This run uses the ASAP7 PDK with modified .lib files. The gates' delay, capacitance and power values were changed, so the results differ from those of the original ASAP7. The other PDK files (.lef, .gds, wire RC) are unchanged.

===== src/rtl/ra_return_unit_pkg.sv =====
// Shared CPU package: return-address unit defaults and FSM encoding.
package ra_return_unit_pkg;

    localparam int RA_WIDTH = 3;
    localparam int RA_DEPTH = 4;

    typedef enum logic {
        RA_IDLE = 1'b0,
        RA_RESP = 1'b1
    } ra_state_e;

endpackage


===== src/rtl/ra_return_unit_if.sv =====
// Bundle of the return unit's request/response signals.
// Handshake: Jr is a level request sampled only in IDLE; ret_valid pulses for one cycle with ret_addr.
interface ra_return_unit_if
    import ra_return_unit_pkg::*;
#(
    parameter int WIDTH = RA_WIDTH,
    parameter int DEPTH = RA_DEPTH
) ();
    localparam int CW = $clog2(DEPTH) + 1;

    logic             Jal;
    logic [WIDTH-1:0] write_data_ra;
    logic             Jr;
    logic             print_regs;
    logic             ret_valid;
    logic [WIDTH-1:0] ret_addr;
    logic [CW-1:0]    count;
    logic             overflow;
    logic             underflow;
    ra_state_e        state;

    modport master (
        output Jal, write_data_ra, Jr, print_regs,
        input  ret_valid, ret_addr, count, overflow, underflow, state
    );

    modport slave (
        input  Jal, write_data_ra, Jr, print_regs,
        output ret_valid, ret_addr, count, overflow, underflow, state
    );
endinterface


===== src/rtl/ra_stack_mem.sv =====
// Return-address storage: synchronous write, combinational read, no reset.
module ra_stack_mem #(
    parameter int WIDTH = 3,
    parameter int DEPTH = 4
) (
    input  logic                     clk,
    input  logic                     we_i,
    input  logic [$clog2(DEPTH)-1:0] waddr_i,
    input  logic [WIDTH-1:0]         wdata_i,
    input  logic [$clog2(DEPTH)-1:0] raddr_i,
    output logic [WIDTH-1:0]         rdata_o
);
    logic [WIDTH-1:0] mem_q [DEPTH];

    always_ff @(posedge clk) begin
        if (we_i) begin
            mem_q[waddr_i] <= wdata_i;
        end
    end

    assign rdata_o = mem_q[raddr_i];
endmodule


===== src/rtl/ra_return_unit.sv =====
// Circular return-address stack with a two-state pop/response FSM.
// Pushes are independent of the FSM; a full push overwrites the oldest entry.
module ra_return_unit
    import ra_return_unit_pkg::*;
#(
    parameter int WIDTH = RA_WIDTH,
    parameter int DEPTH = RA_DEPTH
) (
    input  logic clk,
    input  logic reset,
    ra_return_unit_if.slave bus
);
    localparam int PW = $clog2(DEPTH);
    localparam int CW = PW + 1;

    ra_state_e        state_q, state_d;
    logic [PW-1:0]    wr_ptr_q, wr_ptr_d;
    logic [CW-1:0]    count_q, count_d;
    logic [WIDTH-1:0] ret_addr_q, ret_addr_d;
    logic             overflow_q, overflow_d;
    logic             underflow_q, underflow_d;

    logic             mem_we;
    logic [PW-1:0]    mem_waddr;
    logic [PW-1:0]    top_ptr;
    logic [WIDTH-1:0] top_data;
    logic             pop, push, empty, full;

    // wr_ptr is the next free slot; when full it is also the oldest entry.
    assign top_ptr = wr_ptr_q - PW'(1);
    assign empty   = (count_q == '0);
    assign full    = (count_q == CW'(DEPTH));
    assign pop     = bus.Jr && (state_q == RA_IDLE);
    assign push    = bus.Jal;

    ra_stack_mem #(.WIDTH(WIDTH), .DEPTH(DEPTH)) u_mem (
        .clk     (clk),
        .we_i    (mem_we),
        .waddr_i (mem_waddr),
        .wdata_i (bus.write_data_ra),
        .raddr_i (top_ptr),
        .rdata_o (top_data)
    );

    always_ff @(posedge clk or posedge reset) begin
        if (reset) begin
            state_q <= RA_IDLE;
        end else begin
            state_q <= state_d;
        end
    end

    always_comb begin
        state_d = state_q;
        case (state_q)
            RA_IDLE: if (bus.Jr) state_d = RA_RESP;
            RA_RESP: state_d = RA_IDLE;
            default: state_d = RA_IDLE;
        endcase
    end

    always_comb begin
        bus.ret_valid = (state_q == RA_RESP);
        bus.state     = state_q;
    end

    always_comb begin
        wr_ptr_d    = wr_ptr_q;
        count_d     = count_q;
        ret_addr_d  = ret_addr_q;
        overflow_d  = overflow_q;
        underflow_d = underflow_q;
        mem_we      = 1'b0;
        mem_waddr   = wr_ptr_q;
        if (pop && push) begin
            // Swap: the pushed address replaces the top being returned.
            if (empty) begin
                ret_addr_d = bus.write_data_ra;
            end else begin
                ret_addr_d = top_data;
                mem_we     = 1'b1;
                mem_waddr  = top_ptr;
            end
        end else if (pop) begin
            if (empty) begin
                ret_addr_d  = '0;
                underflow_d = 1'b1;
            end else begin
                ret_addr_d = top_data;
                wr_ptr_d   = top_ptr;
                count_d    = count_q - CW'(1);
            end
        end else if (push) begin
            mem_we   = 1'b1;
            wr_ptr_d = wr_ptr_q + PW'(1);
            if (full) begin
                overflow_d = 1'b1;
            end else begin
                count_d = count_q + CW'(1);
            end
        end
    end

    always_ff @(posedge clk or posedge reset) begin
        if (reset) begin
            wr_ptr_q    <= '0;
            count_q     <= '0;
            ret_addr_q  <= '0;
            overflow_q  <= 1'b0;
            underflow_q <= 1'b0;
        end else begin
            wr_ptr_q    <= wr_ptr_d;
            count_q     <= count_d;
            ret_addr_q  <= ret_addr_d;
            overflow_q  <= overflow_d;
            underflow_q <= underflow_d;
        end
    end

    assign bus.ret_addr  = ret_addr_q;
    assign bus.count     = count_q;
    assign bus.overflow  = overflow_q;
    assign bus.underflow = underflow_q;

`ifndef SYNTHESIS
    logic print_regs_q;

    always_ff @(posedge clk or posedge reset) begin
        if (reset) begin
            print_regs_q <= 1'b0;
        end else begin
            print_regs_q <= bus.print_regs;
        end
    end

    always @(posedge clk) begin
        if (!reset && bus.print_regs && !print_regs_q) begin
            $strobe("ra_return_unit: count=%0d top=%0d (0x%0h) overflow=%0b underflow=%0b",
                    count_q, top_data, top_data, overflow_q, underflow_q);
        end
    end
`endif
endmodule


===== src/flat_wrapper.sv =====
// flat-port wrapper written by rule: the top's interface ports become plain ports
module ra_return_unit_flat import ra_return_unit_pkg::*;
#(
    parameter int WIDTH = RA_WIDTH,
    parameter int DEPTH = RA_DEPTH
)
  (clk, reset, bus_Jal, bus_write_data_ra, bus_Jr, bus_print_regs, bus_ret_valid, bus_ret_addr, bus_count, bus_overflow, bus_underflow, bus_state);
  ra_return_unit_if #(.WIDTH(WIDTH), .DEPTH(DEPTH)) bus_i ();
  input  logic clk;
  input  logic reset;
  input wire logic [$bits(bus_i.Jal)-1:0] bus_Jal;
  input wire logic [$bits(bus_i.write_data_ra)-1:0] bus_write_data_ra;
  input wire logic [$bits(bus_i.Jr)-1:0] bus_Jr;
  input wire logic [$bits(bus_i.print_regs)-1:0] bus_print_regs;
  output wire logic [$bits(bus_i.ret_valid)-1:0] bus_ret_valid;
  output wire logic [$bits(bus_i.ret_addr)-1:0] bus_ret_addr;
  output wire logic [$bits(bus_i.count)-1:0] bus_count;
  output wire logic [$bits(bus_i.overflow)-1:0] bus_overflow;
  output wire logic [$bits(bus_i.underflow)-1:0] bus_underflow;
  output wire logic [$bits(bus_i.state)-1:0] bus_state;
  assign bus_i.Jal = bus_Jal;
  assign bus_i.write_data_ra = bus_write_data_ra;
  assign bus_i.Jr = bus_Jr;
  assign bus_i.print_regs = bus_print_regs;
  assign bus_ret_valid = bus_i.ret_valid;
  assign bus_ret_addr = bus_i.ret_addr;
  assign bus_count = bus_i.count;
  assign bus_overflow = bus_i.overflow;
  assign bus_underflow = bus_i.underflow;
  assign bus_state = bus_i.state;
  ra_return_unit #(.WIDTH(WIDTH), .DEPTH(DEPTH)) u_core (.clk(clk), .reset(reset), .bus(bus_i));
endmodule

===== config.mk =====
export PLATFORM = asap7
export DESIGN_NAME = ra_return_unit_flat
export DESIGN_NICKNAME = d
export VERILOG_FILES = /design/src/rtl/ra_return_unit_pkg.sv /design/src/rtl/ra_return_unit_if.sv /design/src/rtl/ra_stack_mem.sv /design/src/rtl/ra_return_unit.sv /design/src/flat_wrapper.sv
export SDC_FILE = /design/constraint.sdc
export NUM_CORES = 1
export LEC_CHECK = 0
export ABC_CLOCK_PERIOD_IN_PS = 270
export BC_NLDM_LIB_FILES = /design/modified/asap7sc7p5t_AO_RVT_FF_nldm_211120.lib /design/modified/asap7sc7p5t_INVBUF_RVT_FF_nldm_220122.lib /design/modified/asap7sc7p5t_OA_RVT_FF_nldm_211120.lib /design/modified/asap7sc7p5t_SIMPLE_RVT_FF_nldm_211120.lib /design/modified/asap7sc7p5t_SEQ_RVT_FF_nldm_220123.lib
export BUFFER_PORTS_ARGS = -buffer_cell BUFx2_ASAP7_75t_R
export CAP_MARGIN = 20
export CORE_MARGIN = 0.75
export CORE_UTILIZATION = 50
export CORNER = BC
export CTS_CLUSTER_DIAMETER = 40
export DETAILED_ROUTE_END_ITERATION = 6
export PLACE_DENSITY = 0.71
export SLEW_MARGIN = 0
export SYNTH_ARGS = -nofsm -noshare
export SYNTH_HDL_FRONTEND = slang
export SYNTH_SLANG_ARGS = --single-unit

===== constraint.sdc =====
# times in ps, capacitances in fF
create_clock -name clk -period 270 [get_ports clk]
set_input_delay 27 -clock clk [delete_from_list [all_inputs] [get_ports clk]]
set_output_delay 27 -clock clk [all_outputs]
set_load 5 [all_outputs]

===== asap7_excerpts/config.mk =====
# Some lines of asap7/config.mk
# The design's config.mk overrides what is set with ?=.
export DONT_USE_CELLS          = *x1p*_ASAP7* *xp*_ASAP7*
export DONT_USE_CELLS          += SDF* ICG*
export MIN_ROUTING_LAYER       ?= M2
export MIN_CLK_ROUTING_LAYER   ?= M4
export MAX_ROUTING_LAYER       ?= M7

===== asap7_excerpts/tech.lef =====
# Some lines of asap7/lef/asap7_tech_1x_201209.lef
LAYER M2
  TYPE ROUTING ;
  DIRECTION HORIZONTAL ;
  WIDTH 0.018 ;
  PITCH 0.045 0.036 ;
END M2
LAYER M3
  TYPE ROUTING ;
  DIRECTION VERTICAL ;
  PITCH 0.036 ;
  WIDTH 0.018 ;
END M3
LAYER M4
  TYPE ROUTING ;
  DIRECTION HORIZONTAL ;
  PITCH 0.048 ;
  WIDTH 0.024 ;
END M4
LAYER M5
  TYPE ROUTING ;
  DIRECTION VERTICAL ;
  PITCH 0.048 ;
  WIDTH 0.024 ;
END M5
LAYER M6
  TYPE ROUTING ;
  DIRECTION HORIZONTAL ;
  PITCH 0.064 ;
  WIDTH 0.032 ;
END M6
LAYER M7
  TYPE ROUTING ;
  DIRECTION VERTICAL ;
  PITCH 0.064 ;
  WIDTH 0.032 ;
  TYPE ROUTING ;
  DIRECTION VERTICAL ;
END M7
# Some lines of asap7/lef/asap7sc7p5t_28_R_1x_220121a.lef
SITE asap7sc7p5t
  CLASS CORE ;
  SIZE 0.054 BY 0.270 ;
END asap7sc7p5t

===== asap7_excerpts/setRC.tcl =====
# Some lines of asap7/setRC.tcl
# kohm/um and fF/um, for estimates until the routed wires are extracted.
set_layer_rc -layer M2 -resistance 4.62311E-02 -capacitance 1.84542E-01
set_layer_rc -layer M3 -resistance 3.63251E-02 -capacitance 1.53955E-01
set_layer_rc -layer M4 -resistance 2.03083E-02 -capacitance 1.89434E-01
set_layer_rc -layer M5 -resistance 1.93005E-02 -capacitance 1.71593E-01
set_layer_rc -layer M6 -resistance 1.18619E-02 -capacitance 1.76146E-01
set_layer_rc -layer M7 -resistance 1.25311E-02 -capacitance 1.47030E-01
set_wire_rc -signal -resistance 3.23151E-02 -capacitance 1.73323E-01
set_wire_rc -clock -resistance 5.13971E-02 -capacitance 1.44549E-01

===== asap7_excerpts/modified/cells.lib =====
/* Modified .lib (not the original ASAP7 values) */
/* An excerpt, not the whole library; the values are the modified ones that the flow read. Cells:
   for some kinds of gate, the type with the most total area after synthesis (run 1). Some cells of
   the worst setup path after layout (run 1) are included. Delay tables are given for some arcs of
   that path, cut to the rows and columns near its slews and loads. Further tables are examples,
   with their first few index points only. All files have the units and conditions of the first.
   Everything else is left out. */
/* /design/modified/asap7sc7p5t_AO_RVT_FF_nldm_211120.lib (modified) */
library (asap7sc7p5t_AO_RVT_FF_nldm_211120) {
  delay_model : table_lookup;
  capacitive_load_unit (1,ff);
  leakage_power_unit : "1pW";
  time_unit : "1ps";
  voltage_unit : "1V";
  nom_voltage : 0.77;
  lu_table_template (delay_template_7x7_x1) {
    variable_1 : input_net_transition;
    variable_2 : total_output_net_capacitance;
  }
  cell (AO221x1_ASAP7_75t_R) {
    area : 0.1458;
    leakage_power () {
      value : 99.3716;
    }
    pin (Y) {
      direction : output;
      function : "(A1 * A2) + (B1 * B2) + (C)";
      timing () {
        related_pin : "A1";
        timing_sense : positive_unate;
        timing_type : combinational;
        cell_rise (delay_template_7x7_x1) {
          index_1 ("5, 10");
          index_2 ("0.72, 1.44, 2.88");
          values ( \
            "25.4661, 28.7342, 34.3503", \
            "27.1784, 30.4508, 36.0836" \
          );
        }
      }
    }
    pin (A1) {
      direction : input;
      capacitance : 0.361835;
      rise_capacitance : 0.356647;
      fall_capacitance : 0.361835;
    }
    pin (A2) {
      direction : input;
      capacitance : 0.338246;
      rise_capacitance : 0.336284;
      fall_capacitance : 0.338246;
    }
    pin (B1) {
      direction : input;
      capacitance : 0.3936;
      rise_capacitance : 0.39359;
      fall_capacitance : 0.3936;
    }
    pin (B2) {
      direction : input;
      capacitance : 0.370934;
      rise_capacitance : 0.370934;
      fall_capacitance : 0.367433;
    }
    pin (C) {
      direction : input;
      capacitance : 0.368744;
      rise_capacitance : 0.363415;
      fall_capacitance : 0.368744;
    }
  }
}
/* /design/modified/asap7sc7p5t_INVBUF_RVT_FF_nldm_220122.lib (modified) */
library (asap7sc7p5t_INVBUF_RVT_FF_nldm_211120) {
  lu_table_template (delay_template_7x7_x1) {
    variable_1 : input_net_transition;
    variable_2 : total_output_net_capacitance;
  }
  power_lut_template (power_template_7x7_x1) {
    variable_1 : input_transition_time;
    variable_2 : total_output_net_capacitance;
  }
  cell (BUFx6f_ASAP7_75t_R) {
    area : 0.1458;
    leakage_power () {
      value : 409.66;
    }
    pin (Y) {
      direction : output;
      function : "A";
      timing () {
        related_pin : "A";
        timing_sense : positive_unate;
        timing_type : combinational;
        cell_rise (delay_template_7x7_x1) {
          index_1 ("20, 40");
          index_2 ("2.88, 5.76");
          values ( \
            "28.746, 31.9602", \
            "35.2756, 38.5799" \
          );
        }
        cell_fall (delay_template_7x7_x1) {
          index_1 ("40, 80, 160");
          index_2 ("2.88, 5.76");
          values ( \
            "39.2068, 42.4692", \
            "50.847, 54.3946", \
            "67.1577, 71.1065" \
          );
        }
      }
      internal_power () {
        related_pin : "A";
        rise_power (power_template_7x7_x1) {
          index_1 ("5, 10, 20");
          index_2 ("2.88, 5.76, 11.52");
          values ( \
            "1.13793, 1.18442, 1.2393", \
            "1.11011, 1.15395, 1.1931", \
            "1.09793, 1.12973, 1.15039" \
          );
        }
      }
    }
    pin (A) {
      direction : input;
      capacitance : 0.973207;
      rise_capacitance : 0.973207;
      fall_capacitance : 0.970623;
    }
  }
  cell (INVx1_ASAP7_75t_R) {
    area : 0.04374;
    leakage_power () {
      value : 68.8202;
    }
    pin (Y) {
      direction : output;
      function : "!A";
      timing () {
        related_pin : "A";
        timing_sense : negative_unate;
        timing_type : combinational;
        cell_rise (delay_template_7x7_x1) {
          index_1 ("5, 10, 20");
          index_2 ("2.88, 5.76, 11.52");
          values ( \
            "15.861, 26.8233, 48.7359", \
            "18.2529, 29.2723, 51.1408", \
            "23.3077, 34.333, 56.132" \
          );
        }
      }
    }
    pin (A) {
      direction : input;
      capacitance : 0.499113;
      rise_capacitance : 0.499085;
      fall_capacitance : 0.499113;
    }
  }
}
/* /design/modified/asap7sc7p5t_OA_RVT_FF_nldm_211120.lib (modified) */
library (asap7sc7p5t_OA_RVT_FF_nldm_211120) {
  lu_table_template (delay_template_7x7_x1) {
    variable_1 : input_net_transition;
    variable_2 : total_output_net_capacitance;
  }
  cell (OA211x2_ASAP7_75t_R) {
    area : 0.11664;
    leakage_power () {
      value : 137.338;
    }
    pin (Y) {
      direction : output;
      function : "(A1 * B * C) + (A2 * B * C)";
      timing () {
        related_pin : "A1";
        timing_sense : positive_unate;
        timing_type : combinational;
        cell_rise (delay_template_7x7_x1) {
          index_1 ("5, 10");
          index_2 ("1.44, 2.88, 5.76");
          values ( \
            "30.2, 34.6999, 42.1319", \
            "32.4148, 36.7653, 44.233" \
          );
        }
      }
    }
    pin (A1) {
      direction : input;
      capacitance : 0.416698;
      rise_capacitance : 0.413212;
      fall_capacitance : 0.416698;
    }
    pin (A2) {
      direction : input;
      capacitance : 0.439223;
      rise_capacitance : 0.438952;
      fall_capacitance : 0.439223;
    }
    pin (B) {
      direction : input;
      capacitance : 0.336503;
      rise_capacitance : 0.336503;
      fall_capacitance : 0.331324;
    }
    pin (C) {
      direction : input;
      capacitance : 0.344391;
      rise_capacitance : 0.344391;
      fall_capacitance : 0.338139;
    }
  }
}
/* /design/modified/asap7sc7p5t_SIMPLE_RVT_FF_nldm_211120.lib (modified) */
library (asap7sc7p5t_SIMPLE_RVT_FF_nldm_250407) {
  lu_table_template (delay_template_7x7) {
    variable_1 : input_net_transition;
    variable_2 : total_output_net_capacitance;
  }
  power_lut_template (power_template_7x7) {
    variable_1 : input_transition_time;
    variable_2 : total_output_net_capacitance;
  }
  cell (AND3x1_ASAP7_75t_R) {
    area : 0.08748;
    cell_leakage_power : 136.058;
    leakage_power () {
      value : 136.058;
    }
    pin (Y) {
      direction : output;
      function : "(A * B * C)";
      timing () {
        related_pin : "A";
        timing_sense : positive_unate;
        timing_type : combinational;
        cell_rise (delay_template_7x7) {
          index_1 ("5, 10");
          index_2 ("0.72, 1.44, 2.88");
          values ( \
            "30.4654, 35.4168, 43.8716", \
            "32.8941, 37.818, 46.2597" \
          );
        }
      }
      internal_power () {
        related_pin : "C";
        rise_power (power_template_7x7) {
          index_1 ("5, 10");
          index_2 ("0.72, 1.44");
          values ( \
            "0.709765, 0.72904", \
            "0.688836, 0.707903" \
          );
        }
      }
    }
    pin (A) {
      direction : input;
      capacitance : 0.431193;
      rise_capacitance : 0.430599;
      fall_capacitance : 0.431193;
    }
    pin (B) {
      direction : input;
      capacitance : 0.404215;
      rise_capacitance : 0.404215;
      fall_capacitance : 0.396842;
    }
    pin (C) {
      direction : input;
      capacitance : 0.425975;
      rise_capacitance : 0.425975;
      fall_capacitance : 0.418095;
    }
  }
  cell (NAND2x1_ASAP7_75t_R) {
    area : 0.08748;
    cell_leakage_power : 134.362;
    leakage_power () {
      value : 134.362;
    }
    pin (Y) {
      direction : output;
      function : "(!A) + (!B)";
      timing () {
        related_pin : "A";
        timing_sense : negative_unate;
        timing_type : combinational;
        cell_rise (delay_template_7x7) {
          index_1 ("5, 10");
          index_2 ("0.72, 1.44");
          values ( \
            "10.5467, 13.2698", \
            "12.7758, 15.5152" \
          );
        }
      }
    }
    pin (A) {
      direction : input;
      capacitance : 1.06819;
      rise_capacitance : 1.06819;
      fall_capacitance : 1.03486;
    }
    pin (B) {
      direction : input;
      capacitance : 1.06974;
      rise_capacitance : 1.06815;
      fall_capacitance : 1.06974;
    }
  }
  cell (NOR2x1_ASAP7_75t_R) {
    area : 0.08748;
    cell_leakage_power : 65.1395;
    leakage_power () {
      value : 65.1395;
    }
    pin (Y) {
      direction : output;
      function : "(!A * !B)";
      timing () {
        related_pin : "A";
        timing_sense : negative_unate;
        timing_type : combinational;
        cell_rise (delay_template_7x7) {
          index_1 ("5, 10");
          index_2 ("0.72, 1.44");
          values ( \
            "7.61952, 9.74092", \
            "8.98815, 11.1773" \
          );
        }
      }
    }
    pin (A) {
      direction : input;
      capacitance : 0.849763;
      rise_capacitance : 0.821145;
      fall_capacitance : 0.849763;
    }
    pin (B) {
      direction : input;
      capacitance : 0.861268;
      rise_capacitance : 0.861268;
      fall_capacitance : 0.859739;
    }
  }
  cell (OR3x1_ASAP7_75t_R) {
    area : 0.08748;
    cell_leakage_power : 146.341;
    leakage_power () {
      value : 146.341;
    }
    pin (Y) {
      direction : output;
      function : "(A) + (B) + (C)";
      timing () {
        related_pin : "A";
        timing_sense : positive_unate;
        timing_type : combinational;
        cell_rise (delay_template_7x7) {
          index_1 ("5, 10, 20");
          index_2 ("0.72, 1.44");
          values ( \
            "11.1838, 13.514", \
            "12.7593, 15.0924", \
            "14.9112, 17.278" \
          );
        }
      }
    }
    pin (A) {
      direction : input;
      capacitance : 0.464123;
      rise_capacitance : 0.464123;
      fall_capacitance : 0.463252;
    }
    pin (B) {
      direction : input;
      capacitance : 0.435363;
      rise_capacitance : 0.427037;
      fall_capacitance : 0.435363;
    }
    pin (C) {
      direction : input;
      capacitance : 0.45885;
      rise_capacitance : 0.449546;
      fall_capacitance : 0.45885;
    }
  }
  cell (TIEHIx1_ASAP7_75t_R) {
    area : 0.04374;
    cell_leakage_power : 1.08971;
    leakage_power () {
      value : 1.08971;
    }
    pin (H) {
      direction : output;
      function : "1";
    }
  }
  cell (XNOR2x2_ASAP7_75t_R) {
    area : 0.16038;
    cell_leakage_power : 192.956;
    leakage_power () {
      value : 192.956;
    }
    pin (Y) {
      direction : output;
      function : "(A * B) + (!A * !B)";
      timing () {
        related_pin : "A";
        timing_sense : non_unate;
        timing_type : combinational;
        cell_rise (delay_template_7x7) {
          index_1 ("5, 10");
          index_2 ("1.44, 2.88, 5.76");
          values ( \
            "22.6015, 25.0729, 29.5101", \
            "23.8609, 26.3382, 30.7709" \
          );
        }
      }
    }
    pin (A) {
      direction : input;
      capacitance : 0.974016;
      rise_capacitance : 0.968247;
      fall_capacitance : 0.974016;
    }
    pin (B) {
      direction : input;
      capacitance : 0.912906;
      rise_capacitance : 0.912906;
      fall_capacitance : 0.826395;
    }
  }
}
/* /design/modified/asap7sc7p5t_SEQ_RVT_FF_nldm_220123.lib (modified) */
library (asap7sc7p5t_SEQ_RVT_FF_nldm_220123) {
  lu_table_template (delay_template_7x7) {
    variable_1 : input_net_transition;
    variable_2 : total_output_net_capacitance;
  }
  power_lut_template (passive_power_template_7x1) {
    variable_1 : input_transition_time;
  }
  cell (DFFASRHQNx1_ASAP7_75t_R) {
    area : 0.37908;
    leakage_power () {
      value : 377.529;
    }
    pin (QN) {
      direction : output;
      function : "IQN";
      timing () {
        related_pin : "CLK";
        timing_sense : non_unate;
        timing_type : rising_edge;
        cell_fall (delay_template_7x7) {
          index_1 ("20, 40, 80");
          index_2 ("2.88, 5.76");
          values ( \
            "55.698, 66.1957", \
            "60.208, 70.7142", \
            "66.2159, 76.7173" \
          );
        }
      }
    }
    pin (CLK) {
      direction : input;
      capacitance : 0.412585;
      rise_capacitance : 0.412585;
      fall_capacitance : 0.412426;
      internal_power () {
        when : "(!D * !RESETN * !SETN * !QN)";
        rise_power (passive_power_template_7x1) {
          index_1 ("5, 10, 20");
          values ( \
            "0.54858, 0.540642, 0.532954" \
          );
        }
      }
    }
    pin (D) {
      direction : input;
      capacitance : 0.511212;
      rise_capacitance : 0.511212;
      fall_capacitance : 0.508819;
    }
    pin (RESETN) {
      direction : input;
      capacitance : 0.658385;
      rise_capacitance : 0.658385;
      fall_capacitance : 0.656248;
    }
    pin (SETN) {
      direction : input;
      capacitance : 0.954857;
      rise_capacitance : 0.95293;
      fall_capacitance : 0.954857;
    }
    ff (IQN,IQNN) {
      clear : "!SETN";
      clocked_on : "CLK";
      next_state : "!D";
      preset : "!RESETN";
    }
  }
}

Results with the modified .lib:
Use of the excerpt's cells after synthesis (run 1)
Cells by type
  DFFASRHQNx1: number 11, area 4.170 µm²
  BUFx6f: number 9, area 1.312 µm²
  AND3x1: number 13, area 1.137 µm²
  INVx1: number 26, area 1.137 µm²
  OA211x2: number 9, area 1.050 µm²
  AO221x1: number 6, area 0.875 µm²
  NOR2x1: number 7, area 0.612 µm²
  XNOR2x2: number 3, area 0.481 µm²
  OR3x1: number 5, area 0.437 µm²
  NAND2x1: number 4, area 0.350 µm²
  TIEHIx1: number 1, area 0.044 µm²
  types not in the excerpt (25): number 78, area 10.804 µm²
  total: number 172, area 22.409 µm²

Cell delays on the worst setup path of the routed design (run 1)
With extracted wires. A load is pins plus wire; the timer also models wire resistance, so a delay can differ from the table's value at that load.
Start of the path
  kind: register -> output
  clock arrival at the launching flip-flop: 64.9 ps
Arcs
  DFFASRHQNx1: timing arc CLK -> QN, edge in and out rise -> fall, wire delay to the input 0.0 ps, input slew 46.9 ps, output load 5.29 fF, arc delay 69.7 ps, output arrival 134.6 ps
  BUFx6f: timing arc A -> Y, edge in and out fall -> fall, wire delay to the input 0.3 ps, input slew 43.7 ps, output load 2.68 fF, arc delay 40.0 ps, output arrival 174.9 ps
  INVx1: timing arc A -> Y, edge in and out fall -> rise, wire delay to the input 0.2 ps, input slew 13.2 ps, output load 3.38 fF, arc delay 21.7 ps, output arrival 196.8 ps
  BUFx6f: timing arc A -> Y, edge in and out rise -> rise, wire delay to the input 0.2 ps, input slew 33.8 ps, output load 5.17 fF, arc delay 35.6 ps, output arrival 232.6 ps
At the end point
  data arrival time: 233.1 ps
  required time: 243.0 ps
  path slack: 9.9 ps

Results with the modified .lib:
==> results of run 1 <==
[path summary, 6_finish.rpt]
check	slack, ps	end	cells past startpoint	start
hold reg to reg	42	u_core.u_mem.mem_q[0][2]	1	u_core.u_mem.mem_q[0][2]
setup / recovery	10	bus_count[1]	3	u_core.bus.count[1]
setup reg to reg	11	u_core.bus.count[2]	6	u_core.bus.ret_valid
max in group asynchronous	243	u_core.wr_ptr_q[0]	3	reset
hold / removal	5	u_core.bus.ret_addr[0]	3	reset
min in group clk	19	u_core.u_mem.mem_q[3][2]	3	bus_write_data_ra[2]
[cells in the final DEF, fill, tap and decap left out, types with 6 or more instances in the layout]
| cell | instances |
|---|---|
| DFFASRHQNx1 | 11 |
| AO21x1 | 6 |
| AOI21x1 | 6 |
| BUFx3 | 6 |
| NOR2x1 | 7 |
| TIEHIx1 | 11 |
| INVx1 | 26 |
| OA211x2 | 9 |
| AO221x1 | 6 |
| OA21x2 | 8 |
| AND3x1 | 13 |
| BUFx2 | 22 |
| DFFHQNx1 | 12 |
[power by group through the flow]
stage	clock network, mW	logic (mW)	registers, mW
2_1_floorplan	0	0.566	0.413
3_3_place_gp	0	0.497	0.433
3_5_place_dp	0	0.503	0.434
4_1_cts	0.0767	0.522	0.424
5_1_grt	0.0806	0.571	0.428
6_report	0.0766	0.549	0.423
[layout make-up]
type	count	area [um^2]
clock buffer	4	0.321
fill	226	18.3
inverter	27	1.20
multi-input combinational	99	11.1
sequential	23	7.67
tap	48	1.40
tie	11	0.481
timing repair buffer	30	2.64
[flip-flops by register name, indices dropped and copies added (netlist names)]
signal and flops:
u_core.bus.ret_addr 3, u_core.bus.underflow 1, u_core.bus.count 3, u_core.bus.ret_valid 1
u_core.wr_ptr_q 2, u_core.u_mem.mem_q 12, u_core.bus.overflow 1
[through the flow]
| stage | setup WS [ps] | power (mW) | hold slack [ps] |
|---|---|---|---|
| finish | 9.89 | 1.05 | 4.90 |
| CTS | 4.46 | 1.02 | 0.283 |
| floorplan | 25.8 | 0.980 | 28.3 |
| global placement | 16.1 | 0.929 | 39.6 |
| global route | 0.385 | 1.08 | 5.11 |
| detailed placement | 13.3 | 0.937 | 39.3 |
[timing repair]
item,in CTS,in global routing
hold endpoints to repair,12,2
resized for setup,1,4
endpoints found under the setup margin,2,6
hold buffers,2,2
setup buffers,1,1
[layer usage]
metal | global-route usage, % | routed length, um | vias to the layer above | part of all wire (%)
M7 | 0 | 0 | - | 0
M6 | 0 | 0 | 0 | 0
M5 | 1.81 | 8 | 0 | 2.0
M4 | 2.34 | 34 | 12 | 8.4
M3 | 16.0 | 209 | 92 | 52
M2 | 17.3 | 152 | 895 | 38
M1 | - | - | 628 | -
[worst reg2reg max path: stages, from the launching register on]
cell         delay [ps]
DFFASRHQNx1          56
NAND2x1              34
INVx2                30
BUFx3                44
AND2x4               36
AOI21x1              13
OA211x2              31
[synth_stat cells, types with 3 or more instances]
cell | instances | area share [%]
INVx1 | 26 | 5.1
NOR2x1 | 7 | 2.7
OA21x2 | 8 | 3.6
OR3x1 | 5 | 2.0
AND5x1 | 4 | 2.1
AO221x1 | 6 | 3.9
DFFASRHQNx1 | 11 | 19
BUFx3 | 7 | 2.7
AND3x1 | 13 | 5.1
AOI21x1 | 6 | 3.1
DFFHQNx1 | 12 | 16
XNOR2x2 | 3 | 2.1
BUFx6f | 9 | 5.9
BUFx2 | 4 | 1.3
OA211x2 | 9 | 4.7
AND2x2 | 3 | 1.2
AO21x1 | 6 | 2.3
NAND2x1 | 4 | 1.6
AND4x1 | 4 | 1.8
OAI21x1 | 3 | 1.6
AO21x2 | 4 | 1.8
[cell families (layout without fill, tap and decap cells)]
family	after synthesis	count (layout)	synth area share (%)
compound gates	51	51	27.5
xor+xnor	3	3	2.15
buf+inv	49	61	16.3
flops	23	23	34.2
other cells	1	11	0.195
simple gates	45	45	19.7
==> impl_metrics.csv, run 1 <==
group,metric,value,unit
power_and_ir_drop,p_per_area,42300,nW/um^2
final_layout,final_cells,242,
global_routing,grt_util_all_layers,7.73,%
global_routing,grt_overflow,0,
placed_design,place_area,23.7,um^2
clocking,cts_buffers,3,
synthesis,syn-cell-area,22.4,um^2
synthesis,yosysSeqAreaShare,34.2,%
critical_path,startpoint_type,"flip-flop",
clocking,clock_latency,65,ps
global_routing,grt_max_degree,22,
critical_path,critPathTopFamily,"buffers and inverters",
routing,post-route-drc-count,0,
synthesis,ys_warn_count,1,
die,die_area,67.1,um^2
timing,clock.fmax,3.84,GHz
outcome,status,"completed",
final_layout,stdcell_area,24.8,um^2
die,fp.dieH,8.19,um
critical_path,cp_max_fo,4,
die,coreArea,43.0,um^2
run,maxCapViolCount,0,
timing,timing.final.crit_share,96.3,%
final_layout,area_growth_syn_to_layout,10.5,%
die,die_w,8.19,um
clocking,clk_pin_slew,48,ps
final_layout,nets,203,
timing,tightest_slew,85.3,ps
synthesis,synth_flop_cell,"DFFHQNx1",
clocking,cts.path.max_buffers,2,
die,initial_core_util,52.1,%
power_and_ir_drop,pwr-share-comb,52.3,%
clocking,cts_tree,"done",
placed_design,gp_congestion,0.553,
critical_path,cp_common_cell,"BUFx6f",
timing,rsz0062_at_grt,"false",
die,ios,18,
routing,firstDrtPassIters,4,
clocking,clockRootBuffer,"BUFx2",
power_and_ir_drop,p_sw_share,27.1,%
final_layout,layout-drive-gt1-share,35.1,%
final_layout,n_antenna_cell,0,
min_path,worstHoldPathType,"primary input to asynchronous set/reset pin",
clocking,clock_sinks,23,
timing,period_needed,260,ps
clocking,htreeDepth,1,
placed_design,place_inst,232,
power_and_ir_drop,vdd_drop_max,6.80,mV
placed_design,portBuffers,16,
critical_path,crit_path_cell_trace,"BUFx6f > INVx1 > BUFx6f",
synthesis,async_flop_share,47.8,%
critical_path,max_stage_delay,70,ps
die,row_count,24,
final_layout,final_core_util,57.6,%
timing,slew_violations,0,
critical_path,critPathRequiredTime,243,ps
timing,setup_tns,0,ps
timing,fin_skew,4.21,ps
critical_path,cp_slowest_cell,"DFFASRHQNx1",
synthesis,synth.distinct_cells,36,
routing,vias_per_cell,6.72,
routing,wl_per_cell,1.67,um
critical_path,path_buf_inv,3,
critical_path,critPathArrivalTime,233,ps
critical_path,worst-setup-path-type,"flip-flop to output port",
power_and_ir_drop,p_switching,284,uW
synthesis,ys_ff_latch,23,
global_routing,grt_pass1_wl,675,um
placed_design,hpwl,298,um
power_and_ir_drop,seq_power_share,40.4,%
routing,routed_wl,404,um
routing,vias,1627,
synthesis,avgSynthCellArea,0.130,um^2
routing,drt_iter0_drc,61,
synthesis,syn_inst,172,
timing,final_hold_viol_count,0,
timing,max_slew_margin,73.4,%
critical_path,end_kind,"output port",
timing,setup_viol,0,
power_and_ir_drop,clkPwrFrac,7.3,%
power_and_ir_drop,internal_power,765,uW
global_routing,grt_pass1_vias,1520,
routing,ant_nets,0,
power_and_ir_drop,power.static_leakage,22.3,nW
Note: power is estimated with default switching activity, not from simulation.
==> inputs of run 2 (changes only) <==
--- a/config.mk
+++ b/config.mk
@@ -14,6 +14,7 @@
 export CORNER = BC
 export CTS_CLUSTER_DIAMETER = 40
 export DETAILED_ROUTE_END_ITERATION = 6
+export MAX_ROUTING_LAYER = M5
 export PLACE_DENSITY = 0.71
 export SLEW_MARGIN = 0
 export SYNTH_ARGS = -nofsm -noshare
Results with the modified .lib:
==> impl_metrics.csv, run 2 (same netlist as run 1, synthesis figures left out) <==
group,metric,value,unit
outcome,status,"completed",
timing,tightest_slew,86.8,ps
timing,max_slew_margin,72.9,%
clocking,htreeDepth,1,
global_routing,grt_max_degree,22,
placed_design,gp_congestion,0.593,
die,die_area,67.1,um^2
routing,wl_per_cell,1.69,um
critical_path,reg2reg_from,"u_core.bus.ret_valid",
routing,firstDrtPassIters,3,
timing,final_hold_viol_count,0,
clocking,clockRootBuffer,"BUFx2",
critical_path,r2r_cells,6,
critical_path,critPathTopFamily,"buffers and inverters",
critical_path,cp_common_cell,"BUFx6f",
final_layout,layout-drive-gt1-share,35.1,%
power_and_ir_drop,vdd_drop_max,5.68,mV
critical_path,max_stage_delay,70,ps
timing,setup_slack,7.90,ps
global_routing,grt_overflow,0,
routing,drt_iter0_drc,56,
global_routing,grt_util_all_layers,10.0,%
global_routing,grt_pass1_vias,1536,
power_and_ir_drop,clkPwrFrac,7.3,%
routing,wl_m2,155,um
critical_path,rrSetupSlack,10,ps
power_and_ir_drop,seq_power_share,40.2,%
power_and_ir_drop,pwr-share-comb,52.4,%
clocking,cts_buffers,3,
power_and_ir_drop,p_sw_share,27.1,%
critical_path,path_buf_inv,3,
global_routing,grt_pass1_wl,673,um
timing,timing.final.crit_share,97.1,%
routing,routed_wl,409,um
final_layout,final_cells,242,
clocking,clock_latency,67,ps
clocking,clk_pin_slew,49,ps
timing,whs,4.27,ps
routing,ant_nets,0,
clocking,cts.path.max_buffers,2,
power_and_ir_drop,internal_power,765,uW
die,die_w,8.19,um
critical_path,end_kind,"output port",
placed_design,hpwl,304,um
timing,setup_tns,0,ps
run,maxCapViolCount,0,
placed_design,place_area,23.7,um^2
routing,vias,1610,
final_layout,layout_commonest_cell,"INVx1",
critical_path,cp_slowest_cell,"DFFASRHQNx1",
final_layout,nets,203,
timing,fin_skew,5.01,ps
die,row_count,24,
timing,period_needed,262,ps
final_layout,stdcell_area,24.8,um^2
timing,setup_viol,0,
final_layout,mostFrequentLayoutCells,"INVx1 (26), BUFx2 (22), AND3x1 (13)",
final_layout,area_growth_syn_to_layout,10.5,%
power_and_ir_drop,p_per_area,42400,nW/um^2
critical_path,crit_path_cell_trace,"BUFx6f > INVx1 > BUFx6f",
placed_design,pre_cts_ws,13.1,ps
clocking,clock_sinks,23,
critical_path,critPathRequiredTime,243,ps
min_path,worstHoldPathType,"primary input to asynchronous set/reset pin",
power_and_ir_drop,power.static_leakage,22.3,nW
final_layout,num-fill-cells,228,
placed_design,place_inst,232,
die,initial_core_util,52.1,%
critical_path,cp_max_fo,4,
final_layout,regMostFlops,"u_core.u_mem.mem_q",
routing,vias_per_cell,6.65,
critical_path,startpoint_type,"flip-flop",
timing,clock.fmax,3.82,GHz
die,ios,18,
routing,routed-wl-m3,213,um
placed_design,portBuffers,16,
clocking,cts_tree,"done",
critical_path,critPathArrivalTime,235,ps
die,fp.dieH,8.19,um
critical_path,r2r_end,"u_core.bus.count[2]",
routing,post-route-drc-count,0,
critical_path,worst-setup-path-type,"flip-flop to output port",
timing,slew_violations,0,
routing,wl_m4,32,um
final_layout,final_core_util,57.6,%
final_layout,n_antenna_cell,0,
die,coreArea,43.0,um^2
power_and_ir_drop,p_switching,285,uW
power_and_ir_drop,power,1.05,mW
final_layout,largest_reg_flops,12,
-- run 2: cell counts in the layout (fill, tap and decap cells not counted) --
No cell type changed its count.
-- run 2: how the worst max path moves through the flow --
stage                     cells past startpoint                        to                 from  slack [ps]
after global routing                          3              bus_count[1]  u_core.bus.count[1]        -0.2
after floorplan                               6  u_core.u_mem.mem_q[3][0]  u_core.bus.count[2]          26
after global placement                        6  u_core.u_mem.mem_q[2][1]               bus_Jr          16
after detailed placement                      6  u_core.u_mem.mem_q[0][0]               bus_Jr          13
after CTS                                     3              bus_count[1]  u_core.bus.count[1]           3
final                                         3              bus_count[1]  u_core.bus.count[1]           8
-- run 2: layer usage --
layer	vias to the layer above	share of wire, %	global-route usage [%]
M5	0	2.2	1.94
M4	12	7.8	2.40
M2	886	38	16.5
M7	-	0	-
M1	628	-	-
M3	84	52	16.4
M6	0	0	-
-- run 2: timing repair --
item	in CTS	in global routing
endpoints found under the hold margin	12	2
hold buffers	2	2
gates resized for setup	1	4
setup endpoints to repair	2	5
pin swaps	0	0
setup buffers	1	1
-- run 2: power by group through the flow --
| stage | Sequential, mW | Combinational [mW] | Clock, mW |
|---|---|---|---|
| 2_1_floorplan | 0.413 | 0.566 | 0 |
| 3_3_place_gp | 0.433 | 0.497 | 0 |
| 3_5_place_dp | 0.434 | 0.504 | 0 |
| 4_1_cts | 0.423 | 0.524 | 0.0765 |
| 5_1_grt | 0.427 | 0.570 | 0.0809 |
| 6_report | 0.422 | 0.550 | 0.0771 |
-- run 2: layout make-up --
cell class	instances	area (um^2)	area share, %
Multi-Input combinational cell	99	11.1	44.7
Sequential cell	23	7.67	31.0
Tap cell	48	1.40	5.65
Inverter	27	1.20	4.83
Timing Repair Buffer	30	2.64	10.7
Clock buffer	4	0.321	1.29
Tie cell	11	0.481	1.94
-- run 2: tightest hold or removal path: cells and delay by family --
family                 cells  cell delay [ps]
buffers and inverters      3               81
==> inputs of run 3 (changes only) <==
--- a/config.mk
+++ b/config.mk
@@ -5,6 +5,7 @@
 export SDC_FILE = /design/constraint.sdc
 export NUM_CORES = 1
 export LEC_CHECK = 0
+export ABC_AREA = 1
 export ABC_CLOCK_PERIOD_IN_PS = 270
 export BC_NLDM_LIB_FILES = /design/modified/asap7sc7p5t_AO_RVT_FF_nldm_211120.lib /design/modified/asap7sc7p5t_INVBUF_RVT_FF_nldm_220122.lib /design/modified/asap7sc7p5t_OA_RVT_FF_nldm_211120.lib /design/modified/asap7sc7p5t_SIMPLE_RVT_FF_nldm_211120.lib /design/modified/asap7sc7p5t_SEQ_RVT_FF_nldm_220123.lib
 export BUFFER_PORTS_ARGS = -buffer_cell BUFx2_ASAP7_75t_R
Results with the modified .lib:
==> impl_metrics.csv, run 3 <==
group,metric,value,unit
placed_design,gp_congestion,0.571,
final_layout,layout-drive-gt1-share,24.5,%
die,die_w,8.37,um
timing,setup_viol,0,
routing,vias_per_cell,5.66,
critical_path,max_stage_delay,66,ps
synthesis,ys_top_cells_by_count,"NOR2x1 (32), INVx1 (31), AOI21x1 (25), NOR3x1 (17), DFFHQNx1 (12)",
timing,whs,4.10,ps
timing,final_hold_viol_count,0,
final_layout,layout_commonest_cell,"NOR2x1",
synthesis,ys_warn_count,1,
synthesis,yosysMostFrequentCell,"NOR2x1",
clocking,clockRootBuffer,"BUFx2",
synthesis,synth_compound_area_share,20.9,%
clocking,cts_setup_buffers,0,
clocking,cts.path.max_buffers,2,
global_routing,grt_pass1_vias,1471,
global_routing,grt_overflow,0,
synthesis,synth_comb_area_leader,"simple AND/OR/NAND/NOR gates",
critical_path,critPathRequiredTime,327,ps
clocking,cts_tree,"done",
synthesis,async_flop_share,47.8,%
routing,routed_wl,357,um
final_layout,largest_reg_flops,12,
synthesis,synth.largest_area_cell,"DFFASRHQNx1",
placed_design,portBuffers,16,
timing,clock.fmax,4.11,GHz
synthesis,synth.distinct_cells,27,
synthesis,synth_flop_cell,"DFFHQNx1",
clocking,htreeDepth,1,
min_path,worstHoldPathCells,3,
timing,period_needed,244,ps
power_and_ir_drop,p_per_area,38900,nW/um^2
critical_path,critPathTopFamily,"simple AND/OR/NAND/NOR gates",
synthesis,yosys-top-cells-area,"DFFASRHQNx1 (18%), DFFHQNx1 (15%), AOI21x1 (12%)",
routing,top_layer,"M5",
final_layout,regMostFlops,"u_core.u_mem.mem_q",
clocking,clk_pin_slew,49,ps
timing,setup_tns,0,ps
synthesis,ys_ff_latch,23,
clocking,clock_sinks,23,
synthesis,synth-adder-area-share,0,%
die,initial_core_util,51.0,%
synthesis,syn_inst,181,
routing,wl_m4,24,um
final_layout,area_growth_syn_to_layout,12.5,%
critical_path,r2r_end,"u_core.bus.count[0]",
min_path,worstHoldPathType,"primary input to flip-flop",
timing,fin_skew,4.57,ps
critical_path,path_buf_inv,1,
placed_design,pre_cts_ws,31.6,ps
clocking,cts_buffers,3,
critical_path,startpoint_type,"flip-flop",
global_routing,grt_max_degree,14,
run,maxCapViolCount,0,
synthesis,avgSynthCellArea,0.130,um^2
final_layout,nets,217,
min_path,whs_endpoint,"u_core.bus.ret_valid",
routing,wl_m2,140,um
routing,wl_per_cell,1.38,um
synthesis,yosys.area_share.simple,32.0,%
synthesis,synth_top_area_share,17.7,%
global_routing,grt_util_all_layers,9.46,%
die,fp.dieH,8.37,um
outcome,status,"completed",
die,row_count,25,
power_and_ir_drop,vdd_drop_max,5.75,mV
critical_path,cp_slowest_cell,"DFFASRHQNx1",
global_routing,grt_pass1_wl,642,um
critical_path,crit_path_cell_trace,"NAND2x2 > INVx5 > NOR2x1 > AND2x2 > NOR2x1 > XOR2x2",
min_path,hold_start,"bus_Jr",
placed_design,hpwl,295,um
critical_path,cp_common_cell,"NOR2x1",
routing,routed-wl-m3,186,um
timing,tightest_slew,86.7,ps
routing,vias,1459,
timing,slew_violations,0,
final_layout,n_antenna_cell,0,
critical_path,rrSetupSlack,26,ps
critical_path,critPathArrivalTime,301,ps
routing,ant_nets,0,
synthesis,syn-cell-area,23.6,um^2
timing,timing.final.crit_share,90.2,%
critical_path,reg2reg_from,"u_core.bus.ret_valid",
synthesis,synthXorXnorAreaFrac,3.40,%
timing,rsz0062_at_grt,"false",
routing,firstDrtPassIters,2,
critical_path,cp_max_fo,10,
die,ios,18,
critical_path,worst-setup-path-type,"flip-flop to flip-flop",
critical_path,r2r_cells,6,
timing,setup_slack,26.4,ps
power_and_ir_drop,power.static_leakage,20.3,nW
final_layout,mostFrequentLayoutCells,"NOR2x1 (32), INVx1 (31), AOI21x1 (25)",
timing,max_slew_margin,72.9,%
clocking,clock_latency,66,ps
routing,post-route-drc-count,0,
critical_path,end_kind,"flip-flop",
synthesis,yosysSeqAreaShare,32.5,%
die,die_area,70.1,um^2
routing,drt_iter0_drc,13,
die,coreArea,46.3,um^2
==> run 3: how the worst max path moves through the flow <==
stage	from	slack (ps)	depth (start not counted)	endpoint
finish	u_core.bus.ret_valid	26	6	u_core.bus.count[0]
global route	u_core.bus.count[0]	14	7	u_core.u_mem.mem_q[2][1]
CTS	u_core.bus.ret_valid	27	6	u_core.bus.count[0]
detailed placement	u_core.bus.ret_valid	32	6	u_core.bus.count[0]
global placement	u_core.bus.ret_valid	34	6	u_core.bus.count[0]
floorplan	u_core.bus.ret_valid	46	6	u_core.bus.count[0]
==> run 3: cell families (layout without fill, tap and decap cells) <==
| group | Yosys count | in the layout |
|---|---|---|
| other cells | 1 | 11 |
| buf+inv | 46 | 63 |
| simple gates | 65 | 65 |
| compound gates | 41 | 41 |
| xor+xnor | 5 | 5 |
| flops | 23 | 23 |
==> run 3: tightest hold or removal path: stages <==
cell and delay [ps]:
BUFx2 25, NAND2x2 22, INVx5 15
==> run 3: per-layer routing <==
layer  vias to the layer above  track usage [%]
M7                           -                -
M3                          44             15.8
M1                         605                -
M2                         803             15.7
M5                           0             1.97
M4                           7             1.45
M6                           0                -
==> run 3: metrics by stage <==
stage / total power [mW] / cell area [um^2] / utilization [%] / std cells
after floorplan: 0.931 / 24.0 / - / 191
after global placement: 0.968 / 25.9 / 56.0 / 249
after detailed placement: 0.976 / 25.9 / 56.0 / 249
after CTS: 1.04 / 26.6 / 57.4 / 258
after global routing: 1.07 / 26.6 / 57.4 / 258
final: 1.03 / 26.6 / 57.4 / 258
==> run 3: report_power, final <==
part / internal [mW] / total [mW] / switching, mW
sequential: 0.370 / 0.421 / 0.0504
combinational: 0.286 / 0.548 / 0.261
clock: 0.0301 / 0.0654 / 0.0353
==> run 3: area by class of cell <==
class / instances / area, um^2
tap: 50 / 1.46
sequential: 23 / 7.67
multi-input combinational: 111 / 13.3
clock inverter: 1 / 0.0729
timing repair buffer: 22 / 1.62
clock buffer: 3 / 0.219
tie: 11 / 0.481
fill: 258 / 19.7
inverter: 37 / 1.75
==> run 3: repair_timing <==
item	CTS	global route
resized for setup	0	0
hold endpoints to repair	24	0
hold buffers	5	0
endpoints found under the setup margin	0	0
